==> config.mk <==
export PLATFORM = asap7
export DESIGN_NAME = mmio_timer_led_flat
export DESIGN_NICKNAME = d
export VERILOG_FILES = /design/src/rtl/mmio_timer_led_if.sv /design/src/rtl/mmio_timer_led.sv /design/src/flat_wrapper.sv
export SDC_FILE = /design/constraint.sdc
export NUM_CORES = 1
export LEC_CHECK = 0
export ABC_AREA = 1
export BUFFER_PORTS_ARGS = -buffer_cell BUFx4_ASAP7_75t_R
export CAP_MARGIN = 40
export CORE_UTILIZATION = 60
export CORNER = WC
export CTS_CLUSTER_DIAMETER = 15
export CTS_CLUSTER_SIZE = 28
export DETAILED_ROUTE_END_ITERATION = 6
export PLACE_DENSITY = 0.94
export SETUP_SLACK_MARGIN = 50.0
export SYNTH_ARGS = -nofsm -noshare
export SYNTH_HDL_FRONTEND = slang
export SYNTH_SLANG_ARGS = --single-unit
==> constraint.sdc <==
# times in ps, capacitances in fF
create_clock -name clk -period 680 [get_ports clk]
set_input_delay 136 -clock clk [delete_from_list [all_inputs] [get_ports clk]]
set_output_delay 136 -clock clk [all_outputs]
set_load 2 [all_outputs]
==> src/rtl/mmio_timer_led_if.sv <==
// Core-side memory bus as seen by a memory-mapped peripheral.
// The master drives address, strobes and write data; the slave returns
// registered read data together with a hit flag.
interface mmio_timer_led_if #(
   parameter int AW = 8,
   parameter int DW = 32
);
   logic [AW-1:0] mem_addr;
   logic          mem_read_en;
   logic          mem_write_en;
   logic [DW-1:0] mem_write_val;
   logic [DW-1:0] mem_read_val;
   logic          hit;

   modport master (
      output mem_addr, mem_read_en, mem_write_en, mem_write_val,
      input  mem_read_val, hit
   );

   modport slave (
      input  mem_addr, mem_read_en, mem_write_en, mem_write_val,
      output mem_read_val, hit
   );
endinterface

==> src/rtl/mmio_timer_led.sv <==
// Memory-mapped LED register and free-running compare timer.
// A 4-word window at BASE_ADDR holds LED, CTRL{MF,AR,EN}, COUNT and CMP.
// Read data and hit are registered, so the top level sees the same
// one-cycle latency as RAM and can mux on hit.
module mmio_timer_led #(
   parameter int MEM_WIDTH = 32,
   parameter int MEM_SIZE  = 256,
   parameter int BASE_ADDR = 208
) (
   input  logic                clk,
   input  logic                reset,
   mmio_timer_led_if.slave     bus,
   output logic [3:0]          led,
   output logic                match
);
   localparam int AW = $clog2(MEM_SIZE);
   localparam logic [AW-3:0] BASE_HI = (AW-2)'(BASE_ADDR >> 2);

   localparam logic [1:0] OFF_LED   = 2'd0;
   localparam logic [1:0] OFF_CTRL  = 2'd1;
   localparam logic [1:0] OFF_COUNT = 2'd2;
   localparam logic [1:0] OFF_CMP   = 2'd3;

   logic [3:0]           led_q,   led_d;
   logic                 en_q,    en_d;
   logic                 ar_q,    ar_d;
   logic                 mf_q,    mf_d;
   logic [MEM_WIDTH-1:0] count_q, count_d;
   logic [MEM_WIDTH-1:0] cmp_q,   cmp_d;
   logic [MEM_WIDTH-1:0] rdata_q, rdata_d;
   logic                 hit_q,   hit_d;

   logic                 sel;
   logic [1:0]           offset;
   logic                 wr;
   logic                 rd;
   logic                 cmp_hit;
   logic [MEM_WIDTH-1:0] rd_mux;

   assign sel     = (bus.mem_addr[AW-1:2] == BASE_HI);
   assign offset  = bus.mem_addr[1:0];
   assign wr      = bus.mem_write_en & sel;
   assign rd      = bus.mem_read_en  & sel;
   // Match uses the pre-edge COUNT, even when a bus write replaces it.
   assign cmp_hit = en_q & (count_q == cmp_q);

   // Select the addressed register's current (pre-write) value.
   always_comb begin
      rd_mux = '0;
      unique case (offset)
         OFF_LED:   rd_mux[3:0] = led_q;
         OFF_CTRL:  rd_mux[2:0] = {mf_q, ar_q, en_q};
         OFF_COUNT: rd_mux      = count_q;
         OFF_CMP:   rd_mux      = cmp_q;
         default:   rd_mux      = '0;
      endcase
   end

   // Next-state for registers, timer and read pipeline.
   always_comb begin
      led_d   = led_q;
      en_d    = en_q;
      ar_d    = ar_q;
      mf_d    = mf_q;
      cmp_d   = cmp_q;
      count_d = count_q;
      rdata_d = '0;
      hit_d   = 1'b0;

      if (en_q) begin
         if (cmp_hit && ar_q) count_d = '0;
         else                 count_d = count_q + 1'b1;
      end

      if (wr) begin
         unique case (offset)
            OFF_LED: led_d = bus.mem_write_val[3:0];
            OFF_CTRL: begin
               en_d = bus.mem_write_val[0];
               ar_d = bus.mem_write_val[1];
               if (bus.mem_write_val[2]) mf_d = 1'b0;
            end
            OFF_COUNT: count_d = bus.mem_write_val;
            OFF_CMP:   cmp_d   = bus.mem_write_val;
            default: ;
         endcase
      end

      // A match in the same cycle wins over a write-1-to-clear.
      if (cmp_hit) mf_d = 1'b1;

      if (rd) begin
         rdata_d = rd_mux;
         hit_d   = 1'b1;
      end
   end

   // Register and timer state.
   always_ff @(posedge clk or negedge reset) begin
      if (!reset) begin
         led_q   <= '0;
         en_q    <= 1'b0;
         ar_q    <= 1'b0;
         mf_q    <= 1'b0;
         count_q <= '0;
         cmp_q   <= '1;
      end else begin
         led_q   <= led_d;
         en_q    <= en_d;
         ar_q    <= ar_d;
         mf_q    <= mf_d;
         count_q <= count_d;
         cmp_q   <= cmp_d;
      end
   end

   // Read data pipeline; hit lasts only for the cycle after a read.
   always_ff @(posedge clk or negedge reset) begin
      if (!reset) begin
         rdata_q <= '0;
         hit_q   <= 1'b0;
      end else begin
         rdata_q <= rdata_d;
         hit_q   <= hit_d;
      end
   end

   assign bus.mem_read_val = rdata_q;
   assign bus.hit          = hit_q;
   assign led              = led_q;
   assign match            = mf_q;
endmodule

==> src/flat_wrapper.sv <==
// flat-port wrapper written by rule: the top's interface ports become plain ports
module mmio_timer_led_flat 
#(
   parameter int MEM_WIDTH = 32,
   parameter int MEM_SIZE  = 256,
   parameter int BASE_ADDR = 208
)
  (clk, reset, led, match, bus_mem_addr, bus_mem_read_en, bus_mem_write_en, bus_mem_write_val, bus_mem_read_val, bus_hit);
  mmio_timer_led_if #(.AW(8), .DW(32)) bus_i ();
  input  logic clk;
  input  logic reset;
  output logic [3:0] led;
  output logic match;
  input wire logic [$bits(bus_i.mem_addr)-1:0] bus_mem_addr;
  input wire logic [$bits(bus_i.mem_read_en)-1:0] bus_mem_read_en;
  input wire logic [$bits(bus_i.mem_write_en)-1:0] bus_mem_write_en;
  input wire logic [$bits(bus_i.mem_write_val)-1:0] bus_mem_write_val;
  output wire logic [$bits(bus_i.mem_read_val)-1:0] bus_mem_read_val;
  output wire logic [$bits(bus_i.hit)-1:0] bus_hit;
  assign bus_i.mem_addr = bus_mem_addr;
  assign bus_i.mem_read_en = bus_mem_read_en;
  assign bus_i.mem_write_en = bus_mem_write_en;
  assign bus_i.mem_write_val = bus_mem_write_val;
  assign bus_mem_read_val = bus_i.mem_read_val;
  assign bus_hit = bus_i.hit;
  mmio_timer_led #(.MEM_WIDTH(MEM_WIDTH), .MEM_SIZE(MEM_SIZE), .BASE_ADDR(BASE_ADDR)) u_core (.clk(clk), .reset(reset), .bus(bus_i), .led(led), .match(match));
endmodule
# After elaboration in Yosys (flattened, before gate mapping)
# Index checks and enable logic that the tools add are counted.
# totals
output_inout_bits	38
wordCells	39
register_bits	104
# op_classes
bitwise	3
eq_ne	5
n_reduce_logical	9
muxes	13
addsub	1
# op_table
operator	n
$mux 32	5
$pmux 28 s2	1
$add 32x1->32 const B	1
$eq 32x32->1	1
$pmux 3 s4	1
$eq 6x6->1 const B	1
$reduce_and 2->1	3
$reduce_bool 2->1	3
$mux 1	5
$eq 2x2->1 const B	2
$and 1x1->1	3
$pmux 1 s3	1
$reduce_and 3->1	1
$eq 2x1->1 const B	1
$logic_not 2->1	1
$logic_and 1x1->1	1

# Logic depth before layout (Yosys ltp)
# Gate-level depths: netlist of the first run.
# logic_depth
word_depth	7
ltp_mapped	11

# Worst setup path before layout of the first run
# No wires, ideal clock.
# synth_path
path_type	in2reg
from	in bus_mem_addr[2]
to	reg u_core.count_q[20]
t_arrival_ps	402.0
cell_stages	8
slack_ps	239.8
path_buffers	2
cell_sequence	INVx1 -> AND4x1 -> AND3x1 -> BUFx6f -> AND2x4 -> BUFx2 -> NAND2x1 -> OAI21x1
# synth_via
elab_chain_len	3
# synth_rtl
item	line_no	source
from (decl)	flat_wrapper.sv:14	input wire logic [$bits(bus_i.mem_addr)-1:0] bus_mem_addr;
$eq 6x6->1	mmio_timer_led.sv:40	assign sel = (bus.mem_addr[AW-1:2] == BASE_HI);
$and 1x1->1	mmio_timer_led.sv:42	assign wr = bus.mem_write_en & sel;
$mux 32	mmio_timer_led.sv:75	if (wr) begin
via u_core.count_d[20]	mmio_timer_led.sv:28	logic [MEM_WIDTH-1:0] count_q, count_d;
to (signal assigned)	mmio_timer_led.sv:112	count_q <= count_d;
to (decl)	mmio_timer_led.sv:28	
# The timed path passes the listed nets, and every way through them passes these cells.
# A chain may end at the register's enable or synchronous reset.

# Final worst setup path of the first run
# layout_path
from	reg u_core.count_q[1]
to	reg u_core.count_q[30]
# layout_via
elab_chain_len	7
elab_cells_between_ends	8
# layout_rtl
item	line_no	source
parallel branches: the longest is 3 deep, another holds $add 32x1->32	-	
$mux 32 *	mmio_timer_led.sv:71	if (cmp_hit && ar_q) count_d = '0;
$mux 32 *	mmio_timer_led.sv:70	if (en_q) begin
$mux 32	mmio_timer_led.sv:76	unique case (offset)
$mux 32 *	mmio_timer_led.sv:75	
via u_core.count_d[30]	mmio_timer_led.sv:28	
# Mark *: on every way through the listed nets, which the timed path passes.

==> results_dict.tcl, run 1 <==
set metrics [dict create \
    cts_max_level 3 \
    finalSetupViolCount 0 \
    num_rows 45 \
    final_core_util 0.714 \
    worstPathRequired_ps 749 \
    final_layout_size_suffix_gt1_frac 0.264 \
    yosysWarningCount 1 \
    via_count 6063 \
    tightest_slew_ps 231 \
    routed_wl_mm 1.72 \
    drtIter0Drc 128 \
    avgSynthCellArea_um2 0.140 \
    peakVddDrop_uv 1200 \
    layout_common_cells "INVx1 (109), DFFASRHQNx1 (104), TIEHIx1 (104)" \
    port_buffers 81 \
    fin_nets 864 \
    grt_max_degree 63 \
    max_cap_viol_count 0 \
    arrival_ps 595 \
    ctsResizeCount 0 \
    drv_slew 0 \
    cts_tree "done" \
    synth_compound_area_frac 0.163 \
    grt_pass1_wl_mm 2.78 \
    track_usage 0.110 \
    n_fill_cell 730 \
    wl_per_cell_um 1.88 \
    worst_setup_path_end_kind "flip-flop" \
    synth-seq-cells 104 \
    fp.dieH_um 14.2 \
    area_growth_pct 17.6 \
    clk_latency_ps 101 \
    power.total_mw 0.308 \
    diodes 0 \
    synth_area_um2 90.0 \
    first_pass_iters 4 \
    crit_buf_inv 2 \
    clock.fmax_ghz 1.90 \
    power.leakage_nw 1200 \
    yosys.area_share.simple 0.232 \
    coreArea_um2 148 \
    die_area_um2 203 \
    worstSetupPathType "flip-flop to flip-flop" \
    fin_hold_ws_ps 50.8 \
    synth_comb_area_leader "simple AND/OR/NAND/NOR gates" \
    finalCritPeriodShare 0.774 \
    clk_pin_slew_worst_paths_ps 47 \
    post_cts.repair.setup_buffers 0 \
    status "finished, final reports clean" \
    cts_sinks 104 \
    die_w_um 14.2 \
    tns_ps 0 \
    ys_types 31 \
    grt_overflow 0 \
    dp_hpwl_mm 1.27 \
    cts_buffers 9 \
    cts_hold_buf 0 \
    avgViaCountPerCell 6.63 \
    finClkSkew_ps 8.73 \
    cts_root_buffer "BUFx4" \
    slew-limit-headroom 0.278 \
    clockBufferDepth 2 \
    syn-instance-count 641 \
    start_kind "flip-flop" \
    antenna_left 0 \
    critical_path.top_delay_family "flip-flops" \
    ios 82 \
    crit_fanout 22 \
    crit_chain "XNOR2x1, NAND2x1, NOR2x1, NAND2x1, NOR2x1, INVx1, OAI21x1, BUFx5, OAI21x1" \
    layout_min_cycle_time_ps 526 \
    initial_utilization 0.607 \
    cpPeakStageDelay_ps 141 \
    setup_ws_ps 154 \
    gp_congestion 0.590 \
    yosysSeqAreaShare 0.438 \
    synth_fa_ha_area_frac 0 \
    rsz0062_at_grt "false" \
    slowest_stage "DFFASRHQNx1" \
    synth_xor_area_frac 0.0839 \
    pwr_density_cell_mw_per_mm2 2910 \
    hold_class "input pin to async pin" \
    post-place-ws_ps 138 \
    final_common_cell "INVx1" \
    hold_viol 0 \
    drcViolationCount 0 \
    first_global_vias 5774 \
]
## power by group
part / switching, mW / leakage (nW) / internal (mW)
logic: 0.0511 / 955 / 0.0483
registers: 0.0134 / 207 / 0.105
clock network: 0.0467 / 37.4 / 0.0422
total: 0.111 / 1200 / 0.196
## path summary, 6_finish.rpt
kind	start	to	slack [ps]	cells after the start
setup / recovery	u_core.count_q[1]	u_core.count_q[30]	154	9
setup reg to reg	u_core.count_q[1]	u_core.count_q[30]	154	9
max in group asynchronous	reset	u_core.cmp_q[13]	439	2
hold reg to reg	u_core.match	u_core.match	108	2
min in group clk	bus_mem_write_val[4]	u_core.count_q[4]	72	3
hold / removal	reset	u_core.bus.mem_read_val[27]	51	1
## sequential cells by signal (all words and copies together) (netlist names)
name / cells
u_core.bus.hit: 1
u_core.led: 4
u_core.match: 1
u_core.count_q: 32
u_core.en_q: 1
u_core.cmp_q: 32
u_core.bus.mem_read_val: 32
u_core.ar_q: 1
## kinds of logic (layout without fill, tap and decap cells)
| group | after synthesis | after routing |
|---|---|---|
| AOI/OAI and AO/OA | 130 | 130 |
| xor gates and xnor gates | 47 | 47 |
| DFF | 104 | 104 |
| other | 1 | 104 |
| buffers and inverters | 137 | 218 |
| and+or+nand+nor | 222 | 222 |
## worst reg2reg max path, stage by stage, from the launching register on
cell,delay (ps)
DFFASRHQNx1,141
XNOR2x1,52
NAND2x1,28
NOR2x1,24
NAND2x1,25
NOR2x1,24
INVx1,34
OAI21x1,50
BUFx5,82
OAI21x1,34
## metal layers
layer	up-vias	wire length, µm	GRT usage
M7	-	0	0
M6	0	0	0
M5	0	48	0.0285
M4	51	227	0.0302
M3	477	910	0.236
M2	3259	534	0.243
M1	2276	-	-
## synthesized netlist by cell type
cell           n  area, µm²
AND2x2        41       3.59
AND2x4         2      0.292
AND3x1        47       4.11
AND4x1         1      0.102
AO21x1        44       3.85
AO22x1        33       4.33
AO31x2         2      0.467
AO32x1         1      0.117
AOI21x1        2      0.233
AOI22x1        5      0.729
BUFx12f        3      0.787
BUFx2         22       1.60
BUFx6f         1      0.146
DFFASRHQNx1  104       39.4
INVx1        109       4.77
INVx2          1     0.0583
INVx4          1     0.0875
NAND2x1       64       5.60
NAND2x2        5      0.729
NAND3x1        8       1.28
NAND3x2        1      0.292
NOR2x1        41       3.59
NOR2x2         4      0.583
OA21x2         7      0.714
OAI21x1       36       4.20
OR2x2          1     0.0875
OR3x1          7      0.612
TIEHIx1        1     0.0437
XNOR2x1        1      0.175
XNOR2x2       19       3.05
XOR2x2        27       4.33
## final cells by class
type                            count  area, µm²  area share
Timing Repair Buffer               91       9.19      0.0868
Clock inverter                      2      0.190     0.00179
Clock buffer                       14       1.88      0.0178
Tap cell                           90       2.62      0.0248
Inverter                          111       4.91      0.0464
Tie cell                          104       4.55      0.0430
Sequential cell                   104       39.4       0.373
Multi-Input combinational cell    399       43.1       0.407
## per-stage QoR
step                      cell area, µm²  cells
after floorplan                     94.5    744
after global placement               104    899
after detailed placement             104    899
after CTS                            106    915
after global routing                 106    915
final                                106    915
Note: power is estimated with default switching activity, not from simulation.
==> inputs of run 2 (changes only) <==
- ABC_AREA: 1 -> 0
- CORE_UTILIZATION: 60 -> 53
- PLACE_DENSITY: 0.94 -> 0.89
- clock period: 680 -> 432 ps (I/O delays scaled with it)
==> run 2 against run 1 <==
The run now ends with negative setup slack unresolved. Flip-flop and latch count is the same. Critical path depth shrank 2. Maximum frequency grew 1.2%. Die area grew 4.5%. Utilization shrank 3.7 points. Sequential power grew 64%. Critical endpoint unchanged.
==> results_dict.tcl, run 2 <==
set metrics [dict create \
    wl_per_cell_um 2.06 \
    initial_utilization 0.538 \
    coreArea_um2 156 \
    arrival_ps 613 \
    grt_pass1_wl_mm 2.91 \
    via_count 6449 \
    cpPeakStageDelay_ps 104 \
    start_kind "flip-flop" \
    worst_setup_path_end_kind "flip-flop" \
    synth-seq-cells 104 \
    rsz0062_at_grt "true" \
    layout_common_cells "DFFASRHQNx1 (104), TIEHIx1 (104), BUFx2 (96)" \
    stdcell_area_um2 105 \
    ios 82 \
    clk_pin_slew_worst_paths_ps 43 \
    yosysSeqAreaShare 0.471 \
    synth_top_area_frac 0.471 \
    worstSetupPathType "flip-flop to flip-flop" \
    slowest_stage "DFFASRHQNx1" \
    critPathMostFrequentCell "OR4x1" \
    clock.fmax_ghz 1.92 \
    layout_min_cycle_time_ps 520 \
    grt_max_degree 42 \
    area_growth_pct 25.9 \
    violations "negative setup slack" \
    die_w_um 14.6 \
    max_cap_viol_count 0 \
    cts_tree "done" \
    power.leakage_nw 1270 \
    port_buffers 81 \
    antenna_left 0 \
    grt_overflow 0 \
    cts_buffers 9 \
    drtIter0Drc 199 \
    syn-instance-count 585 \
    status "finished, violations left" \
    routed_wl_mm 1.91 \
    rrSetupSlack_ps -88 \
    crit_fanout 7 \
    hold_viol 0 \
    synth_area_leaders "DFFASRHQNx1 (47%), NAND2x1 (6.3%), BUFx2 (5.4%), OA211x2 (4.9%), XOR2x2 (4.6%)" \
    clockBufferDepth 2 \
    setup_ws_ps -88.2 \
    clk_latency_ps 99 \
    dp_hpwl_mm 1.40 \
    finalSetupViolCount 33 \
    gp_congestion 0.593 \
    hold_class "input pin to async pin" \
    track_usage 0.110 \
    tightest_slew_ps 198 \
    finClkSkew_ps 8.24 \
    seqCellArea_um2 39.4 \
    post-place-ws_ps -78.5 \
    peakVddDrop_uv 1820 \
    avgViaCountPerCell 6.96 \
    synth_ff_type "DFFASRHQNx1" \
    die_area_um2 212 \
    first_global_vias 5998 \
    cts_root_buffer "BUFx4" \
    avgSynthCellArea_um2 0.143 \
    synth_area_um2 83.7 \
    diodes 0 \
    num_rows 46 \
    yosysTopAreaCell "DFFASRHQNx1" \
    ys_types 30 \
    ys_top_cells_by_count "DFFASRHQNx1 (104), INVx1 (80), BUFx2 (62), NAND2x1 (60), OA211x2 (35)" \
    finalCritPeriodShare 1.20 \
    fp.dieH_um 14.6 \
    worstPathRequired_ps 525 \
    n_fill_cell 723 \
    ys_async_sr_fraction 1.00 \
    drcViolationCount 0 \
    cts_max_level 3 \
    synth_most_common_cell "DFFASRHQNx1" \
    tns_ps -2558 \
    drv_slew 0 \
    crit_chain "BUFx3, XOR2x2, OR4x1, OR4x1, OR5x1, OA21x2, AO32x1" \
    multi_input_area_um2 35.4 \
    pwr_density_cell_mw_per_mm2 4470 \
    final_layout_size_suffix_gt1_frac 0.405 \
    fin_nets 874 \
    yosysWarningCount 1 \
    placed_cell_area_um2 103 \
    slew-limit-headroom 0.382 \
    first_pass_iters 4 \
    power.total_mw 0.471 \
    cts_sinks 104 \
]
==> run 2: changes by cell type in the layout (fill, tap and decap cells not counted), sizes merged, moves of 15 or more <==
cell	delta
BUF	+110
AND3	-43
OA211	+35
AND2	-31
INV	-31
OAI21	-27
AO22	-21
OR4	+21
NOR2	-18
OR3	+16
AO32	+15
==> run 2: cell families (layout without fill, tap and decap cells) <==
logic type | after synthesis | in the layout | synth area share
other | 1 | 104 | 0.000523
and+or+nand+nor | 160 | 160 | 0.173
DFF | 104 | 104 | 0.471
buffers and inverters | 154 | 297 | 0.110
AOI/OAI and AO/OA | 129 | 132 | 0.174
xor gates and xnor gates | 37 | 37 | 0.0709
==> run 2: final cells by class <==
cell class                 count  area share
clock inverter                 2     0.00152
timing repair buffer         202       0.172
tie                          104      0.0432
multi-input combinational    329       0.336
inverter                      80      0.0332
sequential                   104       0.374
clock buffer                  13      0.0137
tap                           92      0.0255
==> run 2: final timing paths <==
kind | to | cells past startpoint | start
setup / recovery | u_core.count_q[30] | 7 | u_core.count_q[4]
hold / removal | u_core.led[1] | 2 | reset
setup reg to reg | u_core.count_q[30] | 7 | u_core.count_q[4]
hold reg to reg | u_core.match | 1 | u_core.match
max in group asynchronous | u_core.cmp_q[17] | 3 | reset
min in group clk | u_core.count_q[11] | 2 | bus_mem_write_val[11]
==> run 2: timing repair <==
item	CTS	global route
endpoints found under the setup margin	33	33
gates cloned	1	2
resized for setup	2	3
setup buffers	5	2
pin swaps	6	26
endpoints found under the hold margin	6	0
hold buffers	1	0
==> run 2: power by group <==
part | internal [mW] | switching [mW]
clock | 0.0483 | 0.0710
combinational | 0.0853 | 0.0706
sequential | 0.180 | 0.0142
total | 0.314 | 0.156
==> run 2: critical path: cells and delay by family (launching register included) <==
family | cells | cell delay (ps)
XOR/XNOR | 1 | 39
flip-flops | 1 | 104
buffers and inverters | 1 | 39
AND/OR/NAND/NOR | 3 | 210
AO/OA/AOI/OAI | 2 | 122
==> run 2: layer usage <==
metal	vias up	wire length, µm	global-route usage
M1	2302	-	-
M4	87	241	0.0246
M7	-	0	0
M2	3482	561	0.223
M6	0	0	0
M5	0	81	0.0382
M3	578	1020	0.246
==> run 2: per-stage QoR <==
stage / hold slack [ps] / util / cells
floorplan: 43.6 / - / 688
global placement: 84.4 / 0.660 / 900
detailed placement: 83.6 / 0.660 / 900
CTS: 20.5 / 0.674 / 922
global route: 17.0 / 0.677 / 926
finish: 20.2 / 0.677 / 926
==> inputs of run 3 (changes only) <==
- PLACE_DENSITY: 0.89 -> 0.88
==> run 3 against run 2 <==
The flow still finishes with violations (negative setup slack). Clock power grew 13%. Cell area grew 0.51%. First-iteration DRC count shrank 5.0%. Sequential share of layout area shrank 0.19 points. Worst hold slack gained 3.0 ps. Critical path depth is the same. Via count shrank 0.11%. Die area is the same. Register-to-register slack gained 18 ps. Utilization grew 0.35 points. Highest routed layer unchanged.
==> results_dict.tcl, run 3 (synthesized netlist as in run 2, its figures left out) <==
set metrics [dict create \
    crit_chain "BUFx3, OR4x1, OR4x1, OR3x1, OR3x1, XNOR2x2, AO22x2" \
    slew-limit-headroom 0.422 \
    fp.dieH_um 14.6 \
    start_kind "flip-flop" \
    die_w_um 14.6 \
    cts_sinks 104 \
    status "finished, violations left" \
    initial_utilization 0.538 \
    clk_pin_slew_worst_paths_ps 44 \
    first_global_vias 5944 \
    clock.fmax_ghz 1.99 \
    peakVddDrop_uv 2220 \
    fin_nets 874 \
    pwr_density_cell_mw_per_mm2 4580 \
    hold_viol 0 \
    finalNonFillerCells 927 \
    violations "negative setup slack" \
    port_buffers 81 \
    worstSetupPathType "flip-flop to flip-flop" \
    dp_hpwl_mm 1.41 \
    arrival_ps 573 \
    tightest_slew_ps 185 \
    layout_min_cycle_time_ps 502 \
    area_growth_pct 26.5 \
    clk_latency_ps 99 \
    reg2reg_depth 7 \
    finClkSkew_ps 7.10 \
    grt_overflow 0 \
    setup_ws_ps -70.2 \
    finalCritPeriodShare 1.16 \
    hold_class "input pin to flip-flop" \
    cts_root_buffer "BUFx4" \
    track_usage 0.111 \
    worst_setup_path_end_kind "flip-flop" \
    max_cap_viol_count 0 \
    wl_per_cell_um 2.05 \
    reg2reg_to "u_core.count_q[29]" \
    crit_fanout 6 \
    drv_slew 0 \
    timing.rr.start "u_core.count_q[15]" \
    routed_wl_mm 1.90 \
    rsz0062_at_grt "true" \
    coreArea_um2 156 \
    power.leakage_nw 1290 \
    gp_congestion 0.596 \
    grt_pass1_wl_mm 2.95 \
    layout_common_cells "DFFASRHQNx1 (104), TIEHIx1 (104), BUFx2 (93)" \
    antenna_left 0 \
    finalSetupViolCount 32 \
    drcViolationCount 0 \
    cp-endpoint "u_core.count_q[29]" \
    slowest_stage "DFFASRHQNx1" \
    avgViaCountPerCell 6.95 \
    clockBufferDepth 2 \
    cts_tree "done" \
    cts_max_level 3 \
    final_layout_size_suffix_gt1_frac 0.406 \
    hold_path_depth 2 \
    ios 82 \
    first_pass_iters 4 \
    diodes 0 \
    die_area_um2 212 \
    via_count 6442 \
    worstPathRequired_ps 503 \
    cts_buffers 9 \
    num_rows 46 \
    rrSetupSlack_ps -70 \
    crit_path_start "u_core.count_q[15]" \
    drtIter0Drc 189 \
    cpPeakStageDelay_ps 105 \
    grt_max_degree 47 \
    power.total_mw 0.485 \
    dp_cells 895 \
]
[run 3: cell types whose count changed in the layout (fill, tap and decap cells not counted)]
cell / before / now
INVx4: 1 / 0
BUFx3: 14 / 15
BUFx8: 1 / 4
BUFx5: 4 / 1
BUFx6f: 10 / 14
BUFx2: 96 / 93
[run 3: power breakdown]
| group | switching [mW] | internal (mW) |
|---|---|---|
| clock | 0.0700 | 0.0638 |
| sequential | 0.0133 | 0.180 |
| combinational | 0.0717 | 0.0845 |
[run 3: layer usage]
layer	wire, µm	track usage	vias up	part of all wire
M3	989	0.242	633	0.52
M6	0	0	0	0
M1	-	-	2303	-
M2	537	0.225	3407	0.28
M5	89	0.0380	0	0.047
M4	283	0.0372	99	0.15
M7	0	0	-	0
[run 3: worst min path at each step]
stage	start	endpoint	slack [ps]
2_1_floorplan	reset	u_core.cmp_q[0]	44
5_1_grt	bus_mem_write_val[30]	u_core.cmp_q[30]	15
6_report	bus_mem_write_val[30]	u_core.cmp_q[30]	23
4_1_cts	reset	u_core.led[1]	3
3_3_place_gp	u_core.match	u_core.match	84
3_5_place_dp	u_core.match	u_core.match	88
[run 3: area by class of cell]
class	instances	area (µm²)
clock buffers	15	1.90
clock inverters	1	0.0729
fillers	692	49.7
inverters	80	3.50
multi-input cells	329	35.4
flip-flops and latches	104	39.4
well taps	92	2.68
tie cells	104	4.55
repair buffers	202	18.3
[run 3: worst max-delay path: cells and delay by family, from the launching register on]
family	cells	cell delay [ps]
AOI/OAI and AO/OA	1	31
xor gates and xnor gates	1	46
buffers and inverters	1	39
DFF	1	105
and+or+nand+nor	4	253
[run 3: repair_timing]
action / 4_1_cts / 5_1_grt
setup endpoints to repair: 33 / 33
resized for setup: 5 / 1
pin swaps: 30 / 5
hold buffers: 0 / 1
setup buffers: 11 / 1
endpoints found under the hold margin: 0 / 12
gates cloned: 3 / 0
[run 3: through the flow]
step / hold WS, ps / setup TNS (ps) / setup slack, ps / util / cell area, µm²
after floorplan: 43.6 / -2469 / -101 / - / 88.3
after global placement: 83.7 / -2026 / -71.6 / 0.659 / 102
after detailed placement: 87.7 / -2357 / -83.2 / 0.659 / 102
after CTS: 2.61 / -1889 / -65.6 / 0.679 / 106
after global routing: 14.7 / -2223 / -79.8 / 0.680 / 106
final: 23.2 / -2057 / -70.2 / 0.680 / 106
